`config.mk`:
```
export PLATFORM = ihp-sg13g2
export DESIGN_NAME = id_stage
export DESIGN_NICKNAME = d
export VERILOG_FILES = /design/src/rtl/id_stage.sv
export SDC_FILE = /design/constraint.sdc
export NUM_CORES = 1
export LEC_CHECK = 0
export CAP_MARGIN = 5
export CORE_UTILIZATION = 35
export DETAILED_ROUTE_END_ITERATION = 7
export DONT_BUFFER_PORTS = 1
export PLACE_DENSITY = 0.57
export SLEW_MARGIN = 25
export SYNTH_ARGS = -nofsm -noshare
export SYNTH_HDL_FRONTEND = slang
export SYNTH_SLANG_ARGS = --single-unit
```
`constraint.sdc`:
```
create_clock -name clk -period 3.05 [get_ports clk]
set_input_delay 0.305 -clock clk [delete_from_list [all_inputs] [get_ports clk]]
set_output_delay 0.305 -clock clk [all_outputs]
set_load 0.1 [all_outputs]
```
`src/rtl/id_stage.sv`:
```
// RV32I instruction-decode stage: decodes the fetched word, resolves operands
// through the EX/MEM/WB forwarding network, and launches the ID/EX register.
module id_stage #(
    parameter int unsigned XLEN     = 32,
    parameter logic [31:0] RESET_PC = 32'h0000_0000
) (
    input  logic            clk,
    input  logic            rst_n,
    input  logic            if_valid,
    input  logic [31:0]     if_instr,
    input  logic [XLEN-1:0] if_pc,
    output logic            id_ready,
    input  logic            flush,
    output logic [4:0]      rs1_addr,
    output logic [4:0]      rs2_addr,
    input  logic [XLEN-1:0] rs1_data,
    input  logic [XLEN-1:0] rs2_data,
    input  logic            ex_ready,
    input  logic [XLEN-1:0] ex_result,
    input  logic            mem_reg_write,
    input  logic [4:0]      mem_rd_addr,
    input  logic [XLEN-1:0] mem_result,
    input  logic            wb_reg_write,
    input  logic [4:0]      wb_rd_addr,
    input  logic [XLEN-1:0] wb_data,
    output logic            idex_valid,
    output logic [XLEN-1:0] idex_pc,
    output logic [XLEN-1:0] idex_rs1_val,
    output logic [XLEN-1:0] idex_rs2_val,
    output logic [XLEN-1:0] idex_imm,
    output logic [4:0]      idex_rd_addr,
    output logic [6:0]      idex_opcode,
    output logic [2:0]      idex_funct3,
    output logic            idex_funct7b5,
    output logic            idex_reg_write,
    output logic            idex_mem_read,
    output logic            idex_mem_write,
    output logic            idex_illegal
);

    localparam logic [6:0] OP_LUI    = 7'b0110111;
    localparam logic [6:0] OP_AUIPC  = 7'b0010111;
    localparam logic [6:0] OP_JAL    = 7'b1101111;
    localparam logic [6:0] OP_JALR   = 7'b1100111;
    localparam logic [6:0] OP_BRANCH = 7'b1100011;
    localparam logic [6:0] OP_LOAD   = 7'b0000011;
    localparam logic [6:0] OP_STORE  = 7'b0100011;
    localparam logic [6:0] OP_IMM    = 7'b0010011;
    localparam logic [6:0] OP_OP     = 7'b0110011;

    // Priority: x0, then youngest in-flight writer, then register file.
    function automatic logic [XLEN-1:0] resolve_operand(
        input logic [4:0]      addr,
        input logic [XLEN-1:0] rf_val,
        input logic            ex_fwd,
        input logic [4:0]      ex_rd,
        input logic [XLEN-1:0] ex_val,
        input logic            mem_fwd,
        input logic [4:0]      mem_rd,
        input logic [XLEN-1:0] mem_val,
        input logic            wb_fwd,
        input logic [4:0]      wb_rd,
        input logic [XLEN-1:0] wb_val
    );
        logic [XLEN-1:0] res;
        if (addr == 5'd0) begin
            res = '0;
        end else if (ex_fwd && (ex_rd == addr)) begin
            res = ex_val;
        end else if (mem_fwd && (mem_rd == addr)) begin
            res = mem_val;
        end else if (wb_fwd && (wb_rd == addr)) begin
            res = wb_val;
        end else begin
            res = rf_val;
        end
        return res;
    endfunction

    logic [6:0]      opcode_s;
    logic [4:0]      rd_s;
    logic [XLEN-1:0] imm_s;
    logic            reg_write_s, mem_read_s, mem_write_s, illegal_s;
    logic            rs1_used_s, rs2_used_s;
    logic            ex_fwd_s, hazard_s, advance_s;
    logic [XLEN-1:0] rs1_val_s, rs2_val_s;

    logic            idex_valid_r;
    logic [XLEN-1:0] idex_pc_r, idex_rs1_val_r, idex_rs2_val_r, idex_imm_r;
    logic [4:0]      idex_rd_addr_r;
    logic [6:0]      idex_opcode_r;
    logic [2:0]      idex_funct3_r;
    logic            idex_funct7b5_r, idex_reg_write_r, idex_mem_read_r;
    logic            idex_mem_write_r, idex_illegal_r;

    assign opcode_s = if_instr[6:0];
    assign rd_s     = if_instr[11:7];
    assign rs1_addr = if_instr[19:15];
    assign rs2_addr = if_instr[24:20];

    // Immediate selection and control decode from the opcode.
    always_comb begin
        imm_s       = '0;
        reg_write_s = 1'b0;
        mem_read_s  = 1'b0;
        mem_write_s = 1'b0;
        illegal_s   = 1'b0;
        rs1_used_s  = 1'b1;
        rs2_used_s  = 1'b0;
        case (opcode_s)
            OP_LUI, OP_AUIPC: begin
                imm_s       = {if_instr[31:12], 12'h000};
                reg_write_s = 1'b1;
                rs1_used_s  = 1'b0;
            end
            OP_JAL: begin
                imm_s       = {{12{if_instr[31]}}, if_instr[19:12], if_instr[20],
                               if_instr[30:21], 1'b0};
                reg_write_s = 1'b1;
                rs1_used_s  = 1'b0;
            end
            OP_JALR, OP_IMM: begin
                imm_s       = {{20{if_instr[31]}}, if_instr[31:20]};
                reg_write_s = 1'b1;
            end
            OP_LOAD: begin
                imm_s       = {{20{if_instr[31]}}, if_instr[31:20]};
                reg_write_s = 1'b1;
                mem_read_s  = 1'b1;
            end
            OP_STORE: begin
                imm_s       = {{20{if_instr[31]}}, if_instr[31:25], if_instr[11:7]};
                mem_write_s = 1'b1;
                rs2_used_s  = 1'b1;
            end
            OP_BRANCH: begin
                imm_s       = {{20{if_instr[31]}}, if_instr[7], if_instr[30:25],
                               if_instr[11:8], 1'b0};
                rs2_used_s  = 1'b1;
            end
            OP_OP: begin
                reg_write_s = 1'b1;
                rs2_used_s  = 1'b1;
            end
            default: begin
                illegal_s   = 1'b1;
            end
        endcase
        if (rd_s == 5'd0) begin
            reg_write_s = 1'b0;
        end else begin
            reg_write_s = reg_write_s;
        end
    end

    // A load in ID/EX has no result yet, so it never forwards from EX.
    assign ex_fwd_s = idex_valid_r && idex_reg_write_r && !idex_mem_read_r;

    assign rs1_val_s = resolve_operand(rs1_addr, rs1_data, ex_fwd_s, idex_rd_addr_r, ex_result,
                                       mem_reg_write, mem_rd_addr, mem_result,
                                       wb_reg_write, wb_rd_addr, wb_data);
    assign rs2_val_s = resolve_operand(rs2_addr, rs2_data, ex_fwd_s, idex_rd_addr_r, ex_result,
                                       mem_reg_write, mem_rd_addr, mem_result,
                                       wb_reg_write, wb_rd_addr, wb_data);

    assign hazard_s  = if_valid && idex_valid_r && idex_mem_read_r && (idex_rd_addr_r != 5'd0) &&
                       ((rs1_used_s && (rs1_addr == idex_rd_addr_r)) ||
                        (rs2_used_s && (rs2_addr == idex_rd_addr_r)));
    assign advance_s = !idex_valid_r || ex_ready;
    assign id_ready  = flush || (advance_s && !hazard_s);

    // ID/EX register: flush, then load-use bubble, then advance, else hold.
    always_ff @(posedge clk or negedge rst_n) begin
        if (!rst_n) begin
            idex_valid_r     <= 1'b0;
            idex_pc_r        <= RESET_PC;
            idex_rs1_val_r   <= '0;
            idex_rs2_val_r   <= '0;
            idex_imm_r       <= '0;
            idex_rd_addr_r   <= 5'd0;
            idex_opcode_r    <= 7'd0;
            idex_funct3_r    <= 3'd0;
            idex_funct7b5_r  <= 1'b0;
            idex_reg_write_r <= 1'b0;
            idex_mem_read_r  <= 1'b0;
            idex_mem_write_r <= 1'b0;
            idex_illegal_r   <= 1'b0;
        end else if (flush) begin
            idex_valid_r     <= 1'b0;
        end else if (advance_s && hazard_s) begin
            idex_valid_r     <= 1'b0;
        end else if (advance_s) begin
            idex_valid_r     <= if_valid;
            idex_pc_r        <= if_pc;
            idex_rs1_val_r   <= rs1_val_s;
            idex_rs2_val_r   <= rs2_val_s;
            idex_imm_r       <= imm_s;
            idex_rd_addr_r   <= rd_s;
            idex_opcode_r    <= opcode_s;
            idex_funct3_r    <= if_instr[14:12];
            idex_funct7b5_r  <= if_instr[30];
            idex_reg_write_r <= reg_write_s;
            idex_mem_read_r  <= mem_read_s;
            idex_mem_write_r <= mem_write_s;
            idex_illegal_r   <= illegal_s;
        end
    end

    assign idex_valid     = idex_valid_r;
    assign idex_pc        = idex_pc_r;
    assign idex_rs1_val   = idex_rs1_val_r;
    assign idex_rs2_val   = idex_rs2_val_r;
    assign idex_imm       = idex_imm_r;
    assign idex_rd_addr   = idex_rd_addr_r;
    assign idex_opcode    = idex_opcode_r;
    assign idex_funct3    = idex_funct3_r;
    assign idex_funct7b5  = idex_funct7b5_r;
    assign idex_reg_write = idex_reg_write_r;
    assign idex_mem_read  = idex_mem_read_r;
    assign idex_mem_write = idex_mem_write_r;
    assign idex_illegal   = idex_illegal_r;

endmodule

```
# == Yosys cells after proc, flatten, opt, wreduce, memory -nomap -nowiden ==
# Cells that the tools add are included.
# totals
ff_bits,149
out_inout_bits,160
input_bits,241
elab_cells,85
# classes
n_bitwise,2
mux,19
reduce_logical,34
eq_ne,17
# op_table
op,n
2-to-1 mux 32 bit,8
one-hot mux 32 bit (5 select lines),1
equality test 5 bit,8
"equality test 7 x 6 -> 1 bit, second input constant",3
"equality test 7 bit, second input constant",3
logical AND 1 bit,16
zero test 5 bit,3
"equality test 7 x 5 -> 1 bit, second input constant",2
2-to-1 mux 1 bit,10
OR reduction 3 bit,3
OR reduction 9 bit,1
"equality test 7 x 2 -> 1 bit, second input constant",1
OR reduction 7 bit,1
nonzero test 5 bit,1
zero test 1 bit,3
logical OR 1 bit,3
AND reduction 3 bit,1
nonzero test 3 bit,1
NOT 1 bit,2
OR reduction 2 bit,1

# == Longest topological paths before layout ==
# Gate-level depths: netlist of run 1.
# logic_depth
ltp_word,9
ltp_mapped,11

# == Worst setup path after synthesis of run 1 ==
# OpenSTA, ideal clock, no wires.
# synth_timing
path_type,reg-to-output
startpoint,register idex_rd_addr_r[2] (netlist: idex_rd_addr[2])
endpoint,output port id_ready
slack_ns,0.971
arrival_ns,1.774
required_time_ns,2.745
path_stages_with_launch,9
n_path_buf,2
cell_sequence,dfrbpq_1 -> xnor2_1 -> nand3_1 -> or2_1 -> o21ai_1 -> buf_2 -> buf_2 -> nand2b_1 -> nand2b_1
# synth_via
elab_chain_len,7
elab_cells_between_ends,11
cone_classes,2 x eq/ne; 9 x reduce/logical
# synth_lines
element,line,source
start: declaration,90,logic [4:0] idex_rd_addr_r;
start signal: assignment,198,idex_rd_addr_r <= rd_s;
equality test 5 bit (on tied branches),"167, 168",
logical AND 1 bit (on tied branches),"167, 168",
logical OR 1 bit,167,((rs1_used_s && (rs1_addr == idex_rd_addr_r)) ||
logical AND 1 bit (*),166,assign hazard_s = if_valid && idex_valid_r && idex_mem_read_r && (idex_rd_addr_r != 5'd0) &&
zero test 1 bit (*),170,assign id_ready = flush || (advance_s && !hazard_s);
logical AND 1 bit (*),170,
logical OR 1 bit (*),170,
end: declaration,12,"output logic id_ready,"
# Every way passes the cells marked *; elsewhere a longest branch is shown, timed or not.

# == Worst setup path in the final report of run 1 ==
# Ends and elaborated chain as after synthesis.

==> impl_results.md, run 1 <==
* Result of the run: finished, violations left
* Failing checks: fanout limit
* Maximum root-to-sink buffer count at 3
* Hold Vio Cnt, Final at 0
* DRC viols at 0
* Final setup viols at 0
* Critical path cell sequence: xnor2_1 > nand3_1 > or2_1 > o21ai_1 > nand2b_1 > nand2b_1 > buf_2
* Crit-path leading delay family: flip-flops
* Grt Metal4 use at less than 1%
* Fillcell total at between 3000 and 4000
* Die Wd at about 260 µm
* Antenna cell count at 0
* I/O Buffers at 0
* Hpwl dp at approximately 42000 µm
* CTS buffer count at 49
* CP endpoint kind: output port
* Cell count after synthesis at ~1100
* Final Max Tran Viols at 0
* Post-Syn Area at around 0.017 mm²
* Core Box Area at 0.0485 mm²
* Placer Congestion at a little under 0.6
* CP most frequent cell: nand2b_1
* Commonest non-fill, non-tap cells in the layout: dfrbpq_1, a22oi_1, buf_1
* Wire length per cell at around 44 µm
* Die Area at between 0.06 and 0.07 mm²
* #FFs+latches synth at between 100 and 150
* Nets at about 1400
* Leakage at 1960 nW
* WHS at approximately 35 ps
* Worst skew pair latency at 380 ps
* Starting Density at roughly 36%
* Slowest-stage cell, CP: dfrbpq_1
* Register area share after synthesis at a little over two fifths
* WS Path Type: reg2out
* Synth unique cells at 33
* Yosys top cell area share at 42.4%
* Slew @ Worst Pin at about 720 ps
* RSZ-0062 raised after global routing: no
* Post-DRT Antenna Nets at 0
* Setup Fix Bufs, Post-CTS at 0
* Root Driver: buf_8
* Busiest layer in global routing: Metal2
* Area of the multi-input gates at between 0.008 and 0.009 mm²
* HP Class: in2reg
* Vias in the first global route at approximately 8500
* Largest area contributor in the netlist: dfrbpq_1
* Max Cap Viol at 0
* Fin crit share at 80.8%
* Drt pass-1 iters at 5
* Global-route wire length before repair at around 73000 µm
* CP peak stage delay at 540 ps
* Layout Skew at around 12 ps
* Drt via density at between 7 and 8
* Row cnt at 58
* TAP cells at 0
* Crit start category: flop
* Worst-path maximum fanout at 7
* Largest net degree at the start of global routing at 150
* Share of cells above drive strength 1 at between 5 and 6%
* Commonest non-fill, non-tap cell in the layout: dfrbpq_1
* Slew margin rel. at around 70%
* Die H at 257 µm
* Gr usage total at slightly above 10%
* Cts repair resizes at 0
* Metal3 Use GR at around 18%
* Flip-flop and latch area at between 0.007 and 0.008 mm²
* Total number of vias at 8737
* Max IR drop VDD at 0.00455 V
* CTS H-Tree Depth at 5
* Area Growth Syn to Fin at 8.21%
* Synth top area cells: dfrbpq_1, a22oi_1, mux2_1
* Critical Path RT at 2740 ps
* Clock transition at path regs at ~30 ps
* Routed wire length at roughly 53000 µm
* Total Neg Setup Slack at 0 ps
* Iteration-0 DRC count of the detailed router at 605
* Crit path DAT at between 2000 and 2500 ps
* Number of synthesis warnings at 1
* Max Freq at 0.406 GHz
* Metal2 GRT Util at a little under a quarter
* CP bufs+invs at 1
* Initial antenna violation count at 0
* CTS tree: done
* Aggregate global routing overflow at 0
* Synthesized Nets at about 1400
* Max-fanout violation count at 1
* # IOs at about 400
* Crit path time final at about 2500 ps
* CTS Hold Bufs at 1
* Synthesized area per cell at around 15 µm²
* Clk sinks at between 100 and 150
* Power density over cell area at approximately 350 mW/mm²
==> worst register-to-register path: cells and delay by family (launching register included) <==
kind,cells,stage delay [ps]
flops,1,460
buf+inv,3,730
simple gates,4,550
compound gates,2,410
==> cell type report <==
class / count / share of cell area, %
flip-flops and latches: 149 / 39.1
clock buffers: 49 / 8.07
repair buffers: 157 / 7.71
multi-input cells: 790 / 43.4
clock inverters: 11 / 0.321
inverters: 45 / 1.31
==> report_power, final <==
group	total, mW	internal [mW]	switching, mW
logic	0.489	0.227	0.261
registers	3.80	2.89	0.909
clock network	2.32	1.57	0.751
total	6.61	4.68	1.92
==> Yosys cell counts <==
library cell / count
dfrbpq_1: 149
a22oi_1: 116
nor2_1: 97
nand2_1: 95
o21ai_1: 80
nand3_1: 68
nand2b_1: 63
nand3b_1: 56
buf_1: 52
a21oi_1: 51
mux2_1: 50
inv_1: 45
buf_2: 29
buf_4: 25
and2_1: 21
a221oi_1: 20
buf_8: 19
xnor2_1: 15
xor2_1: 15
a21o_1: 9
and4_1: 4
nand4_1: 4
nor3_1: 4
nor4_1: 4
or2_1: 4
and3_1: 3
buf_16: 3
nor4_2: 3
nor2_2: 2
nor2b_1: 2
nor3_2: 2
a21oi_2: 1
nor2b_2: 1
==> path summary, 6_finish.rpt <==
path                       slack [ps]  depth (start not counted)               end       startpoint
min in group asynchronous          50                          0      idex_imm[12]            rst_n
hold / removal                     40                          2   idex_rd_addr[0]      if_instr[7]
setup / recovery                  590                          7          id_ready  idex_rd_addr[2]
max in group asynchronous        2830                          0  idex_rs1_val[29]            rst_n
hold reg to reg                   580                          2       idex_imm[4]      idex_imm[4]
setup reg to reg                  760                          9   idex_rs2_val[7]  idex_rd_addr[2]
==> sequential cells by signal, indices dropped and copies added (netlist names) <==
name            flops
idex_funct3         3
idex_funct7b5       1
idex_illegal        1
idex_imm           32
idex_mem_read       1
idex_mem_write      1
idex_opcode         7
idex_pc            32
idex_rd_addr        5
idex_reg_write      1
idex_rs1_val       32
idex_rs2_val       32
idex_valid          1
==> layer usage <==
metal	up-vias	routed length [µm]
Metal1	4151	-
Metal2	4328	25700
Metal3	254	25800
Metal4	4	1710
Metal5	-	52
==> metrics by stage <==
step	power, mW	utilization [%]	cells	worst slack (ps)	instance area [µm²]
floorplan	4.18	-	1112	971	17200
global placement	4.27	34.2	1110	817	16600
detailed placement	4.28	34.2	1110	802	16600
CTS	6.60	37.4	1171	527	18200
global route	6.81	38.4	1201	359	18700
finish	6.61	38.4	1201	586	18700
==> cells by family (layout without fill, tap and decap cells) <==
logic type                Yosys count  in the layout  share of synthesized area (%)
buffers and inverters             173            262                           10.6
AOI/OAI and AO/OA                 277            277                           16.6
DFF                               149            149                           42.4
xor gates and xnor gates           30             30                           2.53
and+or+nand+nor                   433            433                           22.6
muxes                              50             50                           5.27
Power figures use the tool's default switching activity.
==> run 2, diff against run 1 <==
--- a/config.mk
+++ b/config.mk
@@ -9,7 +9,7 @@
 export CORE_UTILIZATION = 35
 export DETAILED_ROUTE_END_ITERATION = 7
 export DONT_BUFFER_PORTS = 1
-export PLACE_DENSITY = 0.57
+export PLACE_DENSITY = 0.59
 export SLEW_MARGIN = 25
 export SYNTH_ARGS = -nofsm -noshare
 export SYNTH_HDL_FRONTEND = slang
==> constraint.sdc (replaced) <==
create_clock -name clk -period 2.02 [get_ports clk]
set_input_delay 0.202 -clock clk [delete_from_list [all_inputs] [get_ports clk]]
set_output_delay 0.202 -clock clk [all_outputs]
set_load 0.1 [all_outputs]
==> impl_results.md, run 2 (synthesized netlist as in run 1, its figures left out) <==
* Die Area at 0.0660 mm² (unchanged)
* Final Cell Area at 0.0202 mm² (+8.2%)
* Area after DPL at 0.0169 mm² (+1.7%)
* Metal4 wire len at 2210 µm (+29%)
* Fin crit share at 90.2%
* Failing checks: hold timing, fanout limit
* Maximum root-to-sink buffer count at 3 (unchanged)
* Crit start category: flop
* Final core utilization at 41.6% (+3.2 points)
* Commonest non-fill, non-tap cell in the layout: dfrbpq_1
* Total power at 10.1 mW (+53%)
* HP Class: in2async
* Result of the run: finished, violations left
* Total Neg Setup Slack at 0 ps (unchanged)
* Aggregate global routing overflow at 0 (unchanged)
* Nets at 1532 (+6.9%)
* Antenna cell count at 0 (unchanged)
* TAP cells at 0 (unchanged)
* Worst-path maximum fanout at 8 (+1)
* Crit path from: idex_rd_addr[2]
* Global-route wire length before repair at 78300 µm (+6.8%)
* CTS tree: done
* Clock share of power at 34.6% (-0.5 points)
* FF-to-FF End: idex_pc[31]
* Max-fanout violation count at 1 (unchanged)
* Area Growth Syn to Fin at 17.1%
* Slew @ Worst Pin at 577 ps (-140 ps)
* DRC viols at 0 (unchanged)
* Leakage at 1910 nW (-2.9%)
* Fillcell total at 2968 (-4.4%)
* Wire length per cell at 42.9 µm (-3.2%)
* Slew margin rel. at 77.0% (+5.6 points)
* Die Wd at 257 µm (unchanged)
* Combinational share of power at 9.2% (+1.8 points)
* CTS buffer count at 49 (unchanged)
* Crit path DAT at 2070 ps (-90 ps)
* Final Max Tran Viols at 0 (unchanged)
* Row cnt at 58 (unchanged)
* Drt pass-1 iters at 5 (unchanged)
* WS Path Type: reg2reg
* I/O Buffers at 0 (unchanged)
* Layout Skew at 12.7 ps (+0.967 ps)
* # IOs at 401 (unchanged)
* Cts repair resizes at 0 (unchanged)
* Wl on Metal2 at 27800 µm (+8.1%)
* Max IR drop VDD at 0.00962 V (+110%)
* CP most frequent cell: buf_1
* Worst r2r path cells at 8 (-1)
* Int Pwr at 7.17 mW (+53%)
* Initial antenna violation count at 0 (unchanged)
* Die H at 257 µm (unchanged)
* Reg power frac at 56.2% (-1.3 points)
* Slowest-stage cell, CP: buf_1
* Place WS at 227 ps (-574 ps)
* R2r setup slk at 200 ps (-560 ps)
* Reg2reg start: idex_rd_addr[2]
* Max Freq at roughly 0.55 GHz
* Share of cells above drive strength 1 at 6.23% (+0.57 points)
* Max Cap Viol at 0 (unchanged)
* Root Driver: buf_8
* Clock transition at path regs at 30 ps (about the same)
* Gr usage total at 10.8% (+0.65 points)
* Routed wire length at 55700 µm (+4.7%)
* Clk sinks at 149 (unchanged)
* Largest net degree at the start of global routing at 131 (-13%)
* Critical path cell sequence: nor4_2 > a21oi_1 > and2_1 > a221oi_1 > buf_1 > buf_1 > buf_1 > mux2_1
* Starting Density at 35.5% (unchanged)
* RSZ-0062 raised after global routing: no
* CP bufs+invs at 3 (+2)
* Crit-path leading delay family: buffers and inverters
* Placer Congestion at 0.579 (-1.8%)
* Core Box Area at 0.0485 mm² (unchanged)
* Vias in the first global route at 9143 (+7.5%)
* Commonest non-fill, non-tap cells in the layout: dfrbpq_1, buf_1, a22oi_1
* Iteration-0 DRC count of the detailed router at 541 (-11%)
* Crit path time final at roughly 1800 ps
* CTS H-Tree Depth at 5 (unchanged)
* Final Non-Filler Cells at 1300 (+8.2%)
* NetSw at 2.95 mW (+54%)
* Sw frac at 29.2% (+0.072 points)
* Power density over cell area at 501 mW/mm² (+42%)
* Final setup viols at 0 (unchanged)
* CP endpoint kind: flop
* Metal3 wire length at 25600 µm (-0.65%)
* Final WS setup at 197 ps (-389 ps)
* Critical Path RT at 2270 ps (-470 ps)
* Worst skew pair latency at 380 ps (about the same)
* Hold Vio Cnt, Final at 6 (+6)
* Hpwl dp at 42600 µm (+1.9%)
* WHS at -32.8 ps (-68.0 ps)
* CP peak stage delay at 240 ps (-300 ps)
* Placed cells at 1130 (+1.8%)
* Total number of vias at 9096 (+4.1%)
* Drt via density at 7.00 (-3.8%)
* Post-DRT Antenna Nets at 0 (unchanged)
-- run 2: repair_timing --
| item | in CTS | in global routing |
|---|---|---|
| endpoints found under the setup margin | 0 | 1 |
| endpoints found under the hold margin | 160 | 7 |
| hold buffers | 99 | 7 |
| setup buffers | 0 | 2 |
-- run 2: area by class of cell --
class,instances,area (µm²),area share (%)
flip-flops and latches,149,7300,36.2
inverters,45,245,1.21
multi-input cells,790,8100,40.2
repair buffers,256,2970,14.7
clock buffers,49,1500,7.45
clock inverters,11,59.9,0.297
-- run 2: power by group through the flow --
stage               Combinational, mW  Clock (mW)  Sequential, mW
finish                          0.929        3.50            5.69
global route                     1.02        3.69            5.72
global placement                0.750           0            5.72
floorplan                       0.642           0            5.67
detailed placement              0.764           0            5.72
CTS                             0.908        3.54            5.69
-- run 2: how the worst max path moves through the flow --
| stage | cells after the start | slack (ps) | to |
|---|---|---|---|
| 2_1_floorplan | 8 | 40 | id_ready |
| 3_3_place_gp | 8 | 270 | idex_funct3[2] |
| 3_5_place_dp | 8 | 230 | idex_opcode[2] |
| 4_1_cts | 7 | 90 | id_ready |
| 5_1_grt | 10 | 120 | idex_imm[19] |
| 6_report | 8 | 200 | idex_pc[31] |
-- run 2: metal layers --
metal | part of all wire (%) | global-route usage (%) | up-vias
Metal1 | - | - | 4359
Metal2 | 50 | 26.3 | 4396
Metal3 | 46 | 17.6 | 329
Metal4 | 4.0 | 0.144 | 12
Metal5 | 0.26 | 0.0686 | -
==> run 3, diff against run 2 <==
==> constraint.sdc (replaced) <==
create_clock -name clk -period 2.02 [get_ports clk]
set_input_delay 0.202 -clock clk [delete_from_list [all_inputs] [get_ports clk]]
set_output_delay 0.202 -clock clk [all_outputs]
set_load 0.05 [all_outputs]
==> impl_results.md, run 3 (synthesized netlist as in run 1, its figures left out) <==
* HP Class: in2async
* Die Wd at 257 µm (unchanged)
* Clock transition at path regs at 30 ps (about the same)
* Vias in the first global route at 9062 (-0.89%)
* Result of the run: finished, violations left
* Power density over cell area at 472 mW/mm² (-5.9%)
* Worst skew pair latency at 370 ps (about the same)
* Commonest non-fill, non-tap cells in the layout: dfrbpq_1, a22oi_1, buf_1
* Leakage at 1900 nW (-0.38%)
* Slowest-stage cell, CP: o21ai_1
* Drt pass-1 iters at 5 (unchanged)
* I/O Buffers at 0 (unchanged)
* CTS buffer count at 49 (unchanged)
* CP bufs+invs at 1 (-2)
* CTS H-Tree Depth at 5 (unchanged)
* Clk sinks at 149 (unchanged)
* Final Non-Filler Cells at 1295 (-0.38%)
* Crit start category: flop
* Total power at 9.51 mW (-6.0%)
* Routed wire length at 56300 µm (+1.0%)
* WS Path Type: reg2out
* Crit-path leading delay family: simple AND/OR/NAND/NOR gates
* Placed cells at 1130 (unchanged)
* # IOs at 401 (unchanged)
* Starting Density at 35.5% (unchanged)
* WHS at -26.1 ps (+6.68 ps)
* Final Max Tran Viols at 0 (unchanged)
* Wire length per cell at 43.5 µm (+1.4%)
* Total Neg Setup Slack at 0 ps (unchanged)
* Hold Vio Cnt, Final at 23 (+17)
* Crit path DAT at 1670 ps (-400 ps)
* Crit path from: idex_rd_addr[2]
* Layout Skew at 7.23 ps (-5.48 ps)
* Failing checks: hold timing, fanout limit
* Max Cap Viol at 0 (unchanged)
* Fillcell total at 3005 (+1.2%)
* Row cnt at 58 (unchanged)
* Root Driver: buf_8
* Largest net degree at the start of global routing at 131 (unchanged)
* Share of cells above drive strength 1 at 7.03% (+0.80 points)
* Slew margin rel. at 77.1% (+0.089 points)
* Gr usage total at 10.9% (+0.060 points)
* Post-DRT Antenna Nets at 0 (unchanged)
* Area Growth Syn to Fin at 16.9%
* CP peak stage delay at 320 ps (+80 ps)
* Maximum root-to-sink buffer count at 3 (unchanged)
* Slew @ Worst Pin at 575 ps (-2.24 ps)
* Max IR drop VDD at 0.0102 V (+5.7%)
* TAP cells at 0 (unchanged)
* CP most frequent cell: nand2b_1
* Core Box Area at 0.0485 mm² (unchanged)
* Aggregate global routing overflow at 0 (unchanged)
* Nets at 1527 (-0.33%)
* Total number of vias at 9075 (-0.23%)
* Initial antenna violation count at 0 (unchanged)
* Fin crit share at 92.7% (+2.5 points)
* Drt via density at 7.01 (+0.15%)
* Max Freq at 0.534 GHz (-2.7%)
* Die H at 257 µm (unchanged)
* CTS tree: done
* RSZ-0062 raised after global routing: no
* Critical Path RT at 1820 ps (-450 ps)
* Iteration-0 DRC count of the detailed router at 557 (+3.0%)
* Critical path cell sequence: xnor2_1 > nand3_1 > or2_1 > o21ai_1 > nand2b_1 > nand2b_1 > buf_4
* Antenna cell count at 0 (unchanged)
* Cts repair resizes at 0 (unchanged)
* Hpwl dp at 43200 µm (+1.5%)
* Reg2reg start: idex_rd_addr[1]
* Area after DPL at 0.0169 mm² (+0.25%)
* Worst-path maximum fanout at 5 (-3)
* CP endpoint kind: output port
* Max-fanout violation count at 1 (unchanged)
* Global-route wire length before repair at 78400 µm (+0.12%)
* Final Cell Area at 0.0201 mm² (-0.15%)
* Final setup viols at 0 (unchanged)
* Crit path time final at 1870 ps (+50.1 ps)
* Placer Congestion at 0.589 (+1.7%)
* Die Area at 0.0660 mm² (unchanged)
* Commonest non-fill, non-tap cell in the layout: dfrbpq_1
* DRC viols at 0 (unchanged)
* Final core utilization at 41.5% (-0.063 points)
-- run 3: changes by cell type in the layout (fill, tap and decap cells not counted) --
cell	change
buf_8	-1
buf_2	+4
buf_4	+7
dlygate4sd3_1	-4
buf_1	-11
-- run 3: final timing paths --
| path | end | slack [ps] | cells past startpoint |
|---|---|---|---|
| max | id_ready | 150 | 7 |
| min | idex_illegal | -30 | 0 |
| max reg2reg | idex_rs2_val[23] | 270 | 10 |
| min reg2reg | idex_mem_read | 340 | 2 |
| max in group asynchronous | idex_mem_write | 930 | 4 |
| min in group clk | idex_imm[11] | 40 | 4 |
-- run 3: what timing repair did --
item	4_1_cts	5_1_grt
setup buffers	0	0
hold buffers	99	3
setup endpoints to repair	0	1
hold endpoints to repair	165	3
-- run 3: routing by layer --
layer   track usage [%]  vias to the layer above  part of all wire, %  routed length, µm
Metal4           0.0656                       10                  3.5               1950
Metal3             17.5                      325                   46              25600
Metal2             26.8                     4404                   51              28600
Metal1                -                     4336                    -                  -
Metal5                0                        -                 0.14                 79
-- run 3: where the power goes --
group,internal (mW),switching [mW]
logic,0.436,0.467
clock network,2.37,1.14
registers,4.37,0.737
-- run 3: layout make-up --
class                      instances  area [µm²]  area share, %
multi-input combinational        790        8100           40.2
sequential                       149        7300           36.2
timing repair buffer             251        2940           14.6
clock buffer                      49        1500           7.47
inverter                          45         245           1.22
clock inverter                    11        59.9          0.297
-- run 3: metrics by stage --
| step | hold WS [ps] | setup slack, ps |
|---|---|---|
| 2_1_floorplan | 255 | 428 |
| 3_3_place_gp | 262 | 298 |
| 3_5_place_dp | 269 | 284 |
| 4_1_cts | 0.404 | 99.2 |
| 5_1_grt | 6.37 | 2.74 |
| 6_report | -26.1 | 147 |
